<file path="src/rtl/pulseox_pkg.sv">
// Shared constants and types for the pulse-oximeter FFT post-processing path.
// The frame length and heart-rate bin window are chosen for a 40 sps stream
// with a 1024-point CFFT: bin 13 is about 0.5 Hz and bin 90 about 3.5 Hz.
package pulseox_pkg;

  localparam int FFT_N     = 1024;
  localparam int SAMPLE_W  = 22;
  localparam int FFT_OUT_W = 24;
  localparam int HR_BIN_LO = 13;
  localparam int HR_BIN_HI = 90;

  // Frame-handling states of the post-FFT buffer
  typedef enum logic [1:0] {
    IDLE    = 2'd0,
    COLLECT = 2'd1,
    REPORT  = 2'd2
  } pdb_state_e;

endpackage

</file>
<file path="src/rtl/cplx_mag_sat.sv">
// Combinational L1 magnitude estimate |re| + |im| of one complex sample,
// clamped to the largest unsigned OUT_W value. The absolute values and the
// sum are formed at IN_W+1 bits, so the most negative input is handled
// exactly and the sum of two such magnitudes cannot overflow.
// Requires OUT_W <= IN_W.
module cplx_mag_sat #(
  parameter int IN_W  = 24,
  parameter int OUT_W = 22
) (
  input  logic signed [IN_W-1:0]  re,
  input  logic signed [IN_W-1:0]  im,
  output logic        [OUT_W-1:0] mag
);

  logic signed [IN_W:0] re_ext;
  logic signed [IN_W:0] im_ext;
  logic        [IN_W:0] abs_re;
  logic        [IN_W:0] abs_im;
  logic        [IN_W:0] mag_sum;

  assign re_ext = {re[IN_W-1], re};
  assign im_ext = {im[IN_W-1], im};

  // Absolute values, sum, and clamp to the output range
  always_comb begin
    abs_re  = re_ext[IN_W] ? -re_ext : re_ext;
    abs_im  = im_ext[IN_W] ? -im_ext : im_ext;
    mag_sum = abs_re + abs_im;
    if (|mag_sum[IN_W:OUT_W]) begin
      mag = '1;
    end else begin
      mag = mag_sum[OUT_W-1:0];
    end
  end

endmodule

</file>
<file path="src/rtl/fft_post_data_buffer.sv">
// Consumer end of the CFFT output stream. Counts one N-beat frame, keeps the
// bin-0 magnitude as the DC component and the strongest magnitude inside the
// heart-rate window as the AC component, then publishes both with a one-cycle
// valid pulse. pdb_done tells the sample-side buffer when it may start the
// next frame. Bins N/2..N-1 mirror the lower half and are counted but ignored.
module fft_post_data_buffer
  import pulseox_pkg::*;
#(
  parameter int N      = FFT_N,
  parameter int IN_W   = FFT_OUT_W,
  parameter int OUT_W  = SAMPLE_W,
  parameter int BIN_LO = HR_BIN_LO,
  parameter int BIN_HI = HR_BIN_HI
) (
  input  logic                    clk,
  input  logic                    rst,
  input  logic                    fft_out_data,
  input  logic signed [IN_W-1:0]  Iout,
  input  logic signed [IN_W-1:0]  Qout,
  output logic                    pdb_done,
  output logic        [OUT_W-1:0] AC_component,
  output logic        [OUT_W-1:0] DC_component,
  output logic [$clog2(N)-1:0]    peak_bin,
  output logic                    new_comp_DV
);

  localparam int CW = $clog2(N);
  localparam logic [CW-1:0] LAST_BIN = CW'(N - 1);
  localparam logic [CW-1:0] LO_BIN   = CW'(BIN_LO);
  localparam logic [CW-1:0] HI_BIN   = CW'(BIN_HI);

  pdb_state_e state;
  pdb_state_e state_next;

  logic [CW-1:0]    bin_cnt;
  logic [OUT_W-1:0] beat_mag;
  logic [OUT_W-1:0] run_dc;
  logic [OUT_W-1:0] run_max;
  logic [CW-1:0]    run_idx;

  logic start_frame;
  logic take_beat;
  logic last_beat;
  logic in_window;

  cplx_mag_sat #(
    .IN_W  (IN_W),
    .OUT_W (OUT_W)
  ) u_mag (
    .re  (Iout),
    .im  (Qout),
    .mag (beat_mag)
  );

  assign in_window = (bin_cnt >= LO_BIN) && (bin_cnt <= HI_BIN);

  // State register
  always_ff @(posedge clk or posedge rst) begin
    if (rst) begin
      state <= IDLE;
    end else begin
      state <= state_next;
    end
  end

  // Next-state decode and per-cycle datapath strobes
  always_comb begin
    state_next  = state;
    start_frame = 1'b0;
    take_beat   = 1'b0;
    last_beat   = 1'b0;
    case (state)
      IDLE: begin
        if (fft_out_data) begin
          start_frame = 1'b1;
          state_next  = COLLECT;
        end
      end
      COLLECT: begin
        if (fft_out_data) begin
          take_beat = 1'b1;
          if (bin_cnt == LAST_BIN) begin
            last_beat  = 1'b1;
            state_next = REPORT;
          end
        end
      end
      REPORT: begin
        state_next = IDLE;
      end
      default: begin
        state_next = IDLE;
      end
    endcase
  end

  // Running DC, windowed peak search and bin counter for the frame in flight
  always_ff @(posedge clk or posedge rst) begin
    if (rst) begin
      bin_cnt <= '0;
      run_dc  <= '0;
      run_max <= '0;
      run_idx <= LO_BIN;
    end else begin
      if (start_frame) begin
        run_dc  <= beat_mag;
        run_max <= '0;
        run_idx <= LO_BIN;
        bin_cnt <= CW'(1);
      end
      if (take_beat) begin
        if (last_beat) begin
          bin_cnt <= '0;
        end else begin
          bin_cnt <= bin_cnt + CW'(1);
        end
        if (in_window && (beat_mag > run_max)) begin
          run_max <= beat_mag;
          run_idx <= bin_cnt;
        end
      end
    end
  end

  // Published results, valid pulse and frame handshake to the sample buffer
  always_ff @(posedge clk or posedge rst) begin
    if (rst) begin
      pdb_done     <= 1'b1;
      AC_component <= '0;
      DC_component <= '0;
      peak_bin     <= LO_BIN;
      new_comp_DV  <= 1'b0;
    end else begin
      new_comp_DV <= 1'b0;
      if (start_frame) begin
        pdb_done <= 1'b0;
      end
      if (last_beat) begin
        AC_component <= run_max;
        DC_component <= run_dc;
        peak_bin     <= run_idx;
        new_comp_DV  <= 1'b1;
      end
      if (state == REPORT) begin
        pdb_done <= 1'b1;
      end
    end
  end

endmodule

</file>
<file path="config.mk">
export PLATFORM = asap7
export DESIGN_NAME = fft_post_data_buffer
export DESIGN_NICKNAME = d
export VERILOG_FILES = /design/src/rtl/pulseox_pkg.sv /design/src/rtl/cplx_mag_sat.sv /design/src/rtl/fft_post_data_buffer.sv
export SDC_FILE = /design/constraint.sdc
export NUM_CORES = 1
export LEC_CHECK = 0
export BUFFER_PORTS_ARGS = -buffer_cell BUFx4_ASAP7_75t_R
export CAP_MARGIN = 30
export CORE_UTILIZATION = 30
export CORNER = BC
export CTS_BUF_LIST = BUFx4_ASAP7_75t_R BUFx8_ASAP7_75t_R BUFx16f_ASAP7_75t_R
export DETAILED_ROUTE_END_ITERATION = 16
export GPL_ROUTABILITY_DRIVEN = 0
export HOLD_SLACK_MARGIN = 2.0
export PLACE_DENSITY = 0.56
export SLEW_MARGIN = 30
export SYNTH_ARGS = -nofsm -noshare
export SYNTH_HDL_FRONTEND = slang
export SYNTH_SLANG_ARGS = --single-unit
</file>
<file path="constraint.sdc">
# times in ps, capacitances in fF
create_clock -name clk -period 540 [get_ports clk]
set_input_delay 54 -clock clk [delete_from_list [all_inputs] [get_ports clk]]
set_output_delay 54 -clock clk [all_outputs]
set_load 1 [all_outputs]
</file>
==> results of run 1 <==
state kept, by name, indices dropped and copies added (netlist names):
name and count:
AC_component 22, DC_component 22, bin_cnt 10, new_comp_DV 1
pdb_done 1, peak_bin 10, run_dc 22, run_idx 10
run_max 22, state 2
cell families (layout without fill, tap and decap cells):
family / Yosys count / after routing / share of synthesized area, %
XOR/XNOR: 104 / 104 / 12.0
flip-flops: 122 / 122 / 33.2
other: 1 / 122 / 0.0314
adder cells (fa/ha/maj): 12 / 12 / 1.18
AND/OR/NAND/NOR: 329 / 329 / 21.9
AO/OA/AOI/OAI: 294 / 294 / 25.4
buffers and inverters: 143 / 412 / 6.26
report_power, final:
group / switching, mW / internal [mW] / leakage [nW]
Combinational: 0.365 / 0.487 / 92.9
Sequential: 0.107 / 0.374 / 13.5
Clock: 0.162 / 0.325 / 6.40
worst max path at each step:
| stage | start | endpoint | depth (start not counted) |
|---|---|---|---|
| finish | Iout[6] | run_idx[4]$_DFF_PP0_ | 19 |
| global route | Iout[6] | run_idx[4]$_DFF_PP0_ | 20 |
| detailed placement | Iout[6] | run_idx[4]$_DFF_PP0_ | 20 |
| global placement | Iout[6] | run_idx[8]$_DFF_PP0_ | 20 |
| floorplan | Qout[0] | run_max[19]$_DFF_PP0_ | 21 |
| CTS | Iout[6] | run_idx[4]$_DFF_PP0_ | 20 |
critical path, cell delays in order:
cell and delay, ps:
BUFx4 16, OR5x1 37, OR3x1 36, OR5x1 48
AND3x2 22, OA21x2 18, OA211x2 23, AO32x1 22
AO31x2 19, XNOR2x1 26, BUFx3 27, OR3x2 32
OA33x2 27, AND3x1 14, OA211x2 21, OR5x1 47
BUFx6f 24, AO221x1 26, OAI21x1 6
per-layer routing:
layer,track usage (%),wire [um],up-vias
M5,0.992,35,0
M7,0,0,-
M3,13.9,1540,356
M1,-,-,4123
M4,1.85,192,49
M6,0,0,0
M2,16.1,1310,5854
synthesized netlist by cell type (6+ instances only):
| master | number |
|---|---|
| NAND2x1 | 89 |
| AOI21x1 | 17 |
| XOR2x2 | 41 |
| OA21x2 | 114 |
| INVx1 | 87 |
| OA31x2 | 19 |
| OR2x2 | 21 |
| OA211x2 | 12 |
| AND5x1 | 6 |
| OR5x1 | 7 |
| AND3x1 | 43 |
| AO221x1 | 6 |
| OR3x1 | 43 |
| XNOR2x2 | 60 |
| AND4x1 | 7 |
| BUFx2 | 40 |
| AO21x1 | 58 |
| MAJx2 | 11 |
| DFFASRHQNx1 | 122 |
| OAI22x1 | 7 |
| OAI21x1 | 19 |
| BUFx3 | 6 |
| NOR2x1 | 42 |
| OR4x1 | 22 |
| BUFx6f | 6 |
| AND2x2 | 33 |
area by class of cell:
type | count | area share (%)
Clock buffer | 23 | 3.40
Clock inverter | 8 | 0.299
Inverter | 87 | 2.13
Multi-Input combinational cell | 739 | 46.9
Sequential cell | 122 | 25.6
Tap cell | 158 | 2.55
Tie cell | 122 | 2.96
Timing Repair Buffer | 294 | 16.1
==> out/results.tsv, run 1 <==
metric	value	unit
r2r_cells	8	
r2r-end	AC_component[12]$_DFFE_PP0P_	
grt_setup_unrepaired	false	
ir_drop	4.59	mV
worstPathArrival	555	ps
cts_max_path_buffers	2	
layout-drive-gt1-share	48.0	%
drtIter0Drc	195	
start_util	30.4	%
port-buffer-count	106	
place_area	173	sq um
async_flop_share	100	%
fin_crit	518	ps
clk_pin_slew	8	ps
p_per_area	10100	nW/um^2
worstMarginPinSlew	145	ps
cts_tree	built	
synth_top_area_cell	DFFASRHQNx1	
hold_path.class	in -> async	
slew_viol_final	0	
numCtsBuffers	17	
fin_nets	1435	
core	458	sq um
reg2reg_slack	143	ps
synthTopCellsByArea	DFFASRHQNx1 (33%), OA21x2 (8.3%), XNOR2x2 (6.9%)	
layout_commonest_cell	BUFx3	
final_core_util	39.4	%
total_power	1.82	mW
grt_max_degree	36	
grt_pass1_wl	4960	um
post-place-ws	-28.4	ps
synth_cell_types	51	
clock.fmax	1.93	GHz
clkLatencyLatePin	59	ps
gr-total-overflow	0	
diodes	0	
die_h	23.6	um
mostFrequentLayoutCells	BUFx3 (166), DFFASRHQNx1 (122), TIEHIx1 (122)	
cts_root_buffer	BUFx8	
dieArea	555	sq um
htreeDepth	4	
fillers	2196	
worst_ep_required_time	577	ps
instances_no_fill	1553	
slew_headroom	54.8	%
end_kind	flop	
synth_seq_cells	122	
area.growth.synth_to_final	29.4	%
avgSynthCellArea	0.139	sq um
synth-seq-area-share	33.2	%
die_x	23.6	um
cts_setup_buffers	0	
start_kind	input port	
finalSetupViolations	0	
final_area	180	sq um
viasPerCell	6.69	
cts_resized	0	
drc	0	
critPathKind	in -> reg	
hold_viol	0	
multi_input_area	84.7	sq um
grt_pass1_vias	9812	
maxCapViolations	0	
syn_area	139	sq um
wl	3080	um
r2r-start	bin_cnt[0]$_DFFE_PP0P_	
hold_ws	10.5	ps
synthFlopType	DFFASRHQNx1	
leakagePower	113	nW
fin_crit_sh	95.9	%
crit_fanout	16	
num_vias	10400	
ant_nets	0	
wl_per_cell	1.98	um
dp.cells	1520	
hpwl	2480	um
yosysWarnings	1	
ios	107	
outcome	completed	
cts_hold_buf	0	
clock_skew	5.43	ps
tns	0	ps
synth_cells	1005	
grt_usage	6.76	%
drt_first_pass_iters	4	
setup_ws	21.9	ps
regArea	46.2	sq um
std_cell_rows	79	
yosysTopAreaCellShare	33.2	%
cts_sinks	122	
Power figures use the tool's default switching activity.
==> inputs of run 2 (changes only) <==
--- a/config.mk
+++ b/config.mk
@@ -5,6 +5,7 @@
 export SDC_FILE = /design/constraint.sdc
 export NUM_CORES = 1
 export LEC_CHECK = 0
+export ABC_AREA = 1
 export BUFFER_PORTS_ARGS = -buffer_cell BUFx4_ASAP7_75t_R
 export CAP_MARGIN = 30
 export CORE_UTILIZATION = 30
==> out/results.tsv, run 2 <==
metric	value	unit
drc	0	
fin_crit_sh	89.4	%
ir_drop	4.86	mV
r2r_cells	11	
die_x	24.7	um
p_per_area	9920	nW/um^2
core	507	sq um
end_kind	flop	
cts_resized	0	
worstMarginPinSlew	117	ps
syn_area	154	sq um
hold_viol	0	
start_util	30.5	%
htreeDepth	4	
layout_commonest_cell	INVx1	
tns	0	ps
avgSynthCellArea	0.125	sq um
regArea	46.2	sq um
std_cell_rows	83	
layout-drive-gt1-share	25.3	%
synth_cells	1233	
worstPathArrival	522	ps
grt_pass1_vias	9449	
synth_seq_cells	122	
wl_per_cell	1.83	um
r2r-start	bin_cnt[0]$_DFFE_PP0P_	
clkLatencyLatePin	59	ps
die_h	24.7	um
yosysWarnings	1	
maxCapViolations	0	
synthTopCellsByArea	DFFASRHQNx1 (30%), NOR2x1 (11%), NAND2x1 (9.7%)	
clock.fmax	2.07	GHz
diodes	0	
drtIter0Drc	199	
synth_cell_types	34	
yosysTopAreaCellShare	29.9	%
crit_end	run_max[12]$_DFF_PP0_	
grt_setup_unrepaired	false	
finalSetupViolations	0	
synth_top_area_cell	DFFASRHQNx1	
hold_path.class	in -> async	
fin_nets	1521	
place_area	176	sq um
port-buffer-count	106	
slew_viol_final	0	
async_flop_share	100	%
dieArea	609	sq um
num_vias	10300	
cts_root_buffer	BUFx8	
yosys.cell_count.top_type	INVx1	
start_kind	input port	
critical_path.startpoint	Qout[0]	
fillers	2512	
viasPerCell	6.22	
cts_sinks	122	
cts_setup_buffers	0	
fin_crit	483	ps
synthFlopType	DFFASRHQNx1	
grt_max_degree	51	
gr-total-overflow	0	
cts_hold_buf	0	
ios	107	
clock_skew	4.97	ps
grt_usage	6.17	%
grt_pass1_wl	4890	um
leakagePower	110	nW
clk_pin_slew	8	ps
multi_input_area	95.1	sq um
mostFrequentLayoutCells	INVx1 (195), NOR2x1 (185), NAND2x1 (172)	
drt_first_pass_iters	2	
ant_nets	0	
synthTopCellsByCount	INVx1 (196), NOR2x1 (186), NAND2x1 (172)	
synth-seq-area-share	29.9	%
cts_tree	built	
area.growth.synth_to_final	18.0	%
outcome	completed	
numCtsBuffers	17	
r2r-end	DC_component[12]$_DFFE_PP0P_	
worst_ep_required_time	579	ps
critPathKind	in -> reg	
cts_max_path_buffers	2	
crit_fanout	27	
slew_headroom	63.5	%
reg2reg_slack	204	ps
wl	3010	um
final_area	182	sq um
hpwl	2490	um
==> run 2: changes by cell type in the layout (fill, tap and decap cells not counted), moves of 46 or more <==
| cell | delta |
|---|---|
| AOI21x1 | +51 |
| NOR2x1 | +144 |
| INVx1 | +109 |
| OA21x2 | -75 |
| OAI21x1 | +69 |
| NAND3x1 | +46 |
| BUFx3 | -145 |
| NAND2x1 | +84 |
==> run 2: per-stage QoR <==
step	hold WS (ps)	setup WS, ps	std cells	util (%)	power (mW)
finish	8.66	57.5	1648	35.9	1.81
CTS	7.28	63.2	1648	35.9	1.82
floorplan	37.9	26.8	1354	-	1.22
global route	7.50	37.9	1648	35.9	1.88
detailed placement	39.4	6.90	1616	34.6	1.33
global placement	39.6	9.06	1614	34.5	1.32
==> run 2: cell families (layout without fill, tap and decap cells) <==
family / after synthesis / count (layout) / share of synthesized area (%)
buffers and inverters: 247 / 375 / 8.50
DFF: 122 / 122 / 29.9
AOI/OAI and AO/OA: 275 / 275 / 19.5
and+or+nand+nor: 480 / 480 / 30.8
other: 1 / 122 / 0.0283
adders and majority gates: 4 / 4 / 0.387
xor gates and xnor gates: 104 / 104 / 10.8
==> run 2: metal layers <==
metal	vias up	track usage [%]	wire, um
M6	0	0	0
M1	4193	-	-
M7	-	0	0
M5	0	1.24	42
M4	50	1.90	187
M3	307	11.6	1390
M2	5703	15.5	1400
==> run 2: where the power goes <==
group | total (mW) | internal (mW) | switching [mW]
Clock | 0.489 | 0.326 | 0.163
Combinational | 0.864 | 0.359 | 0.506
Sequential | 0.454 | 0.372 | 0.0815
Total | 1.81 | 1.06 | 0.750
==> run 2: critical path, cell delays in order <==
cell and delay, ps:
BUFx4 20, NOR2x2 14, NAND2x2 13, OAI21x1 23, NAND2x1 21, NOR2x1 11, XOR2x2 28, INVx2 7
XOR2x2 32, NOR2x1 13, NAND2x1 16, NOR2x1 15, OAI21x1 9, NAND2x1 9, AOI21x1 26, BUFx6f 25
NAND2x1 11, XOR2x2 26, NOR2x1 12, NAND2x2 14, INVx2 9, NAND2x1 14, NOR2x1 11, AOI21x1 17
BUFx6f 30, NAND3x1 11, NAND2x1 10
==> run 2: area by class of cell <==
cell class	count	area share (%)
clock buffers	24	3.38
clock inverters	8	0.296
inverters	202	4.92
multi-input cells	863	52.2
flip-flops and latches	122	25.4
well taps	166	2.66
tie cells	122	2.93
repair buffers	141	8.26
==> run 2: how the worst min path moves through the flow <==
stage,slack [ps],end
after floorplan,38,run_idx[7]$_DFF_PP0_
after global placement,40,run_idx[7]$_DFF_PP0_
after detailed placement,39,run_idx[7]$_DFF_PP0_
after CTS,7,new_comp_DV$_DFF_PP0_
after global routing,8,new_comp_DV$_DFF_PP0_
final,9,new_comp_DV$_DFF_PP0_
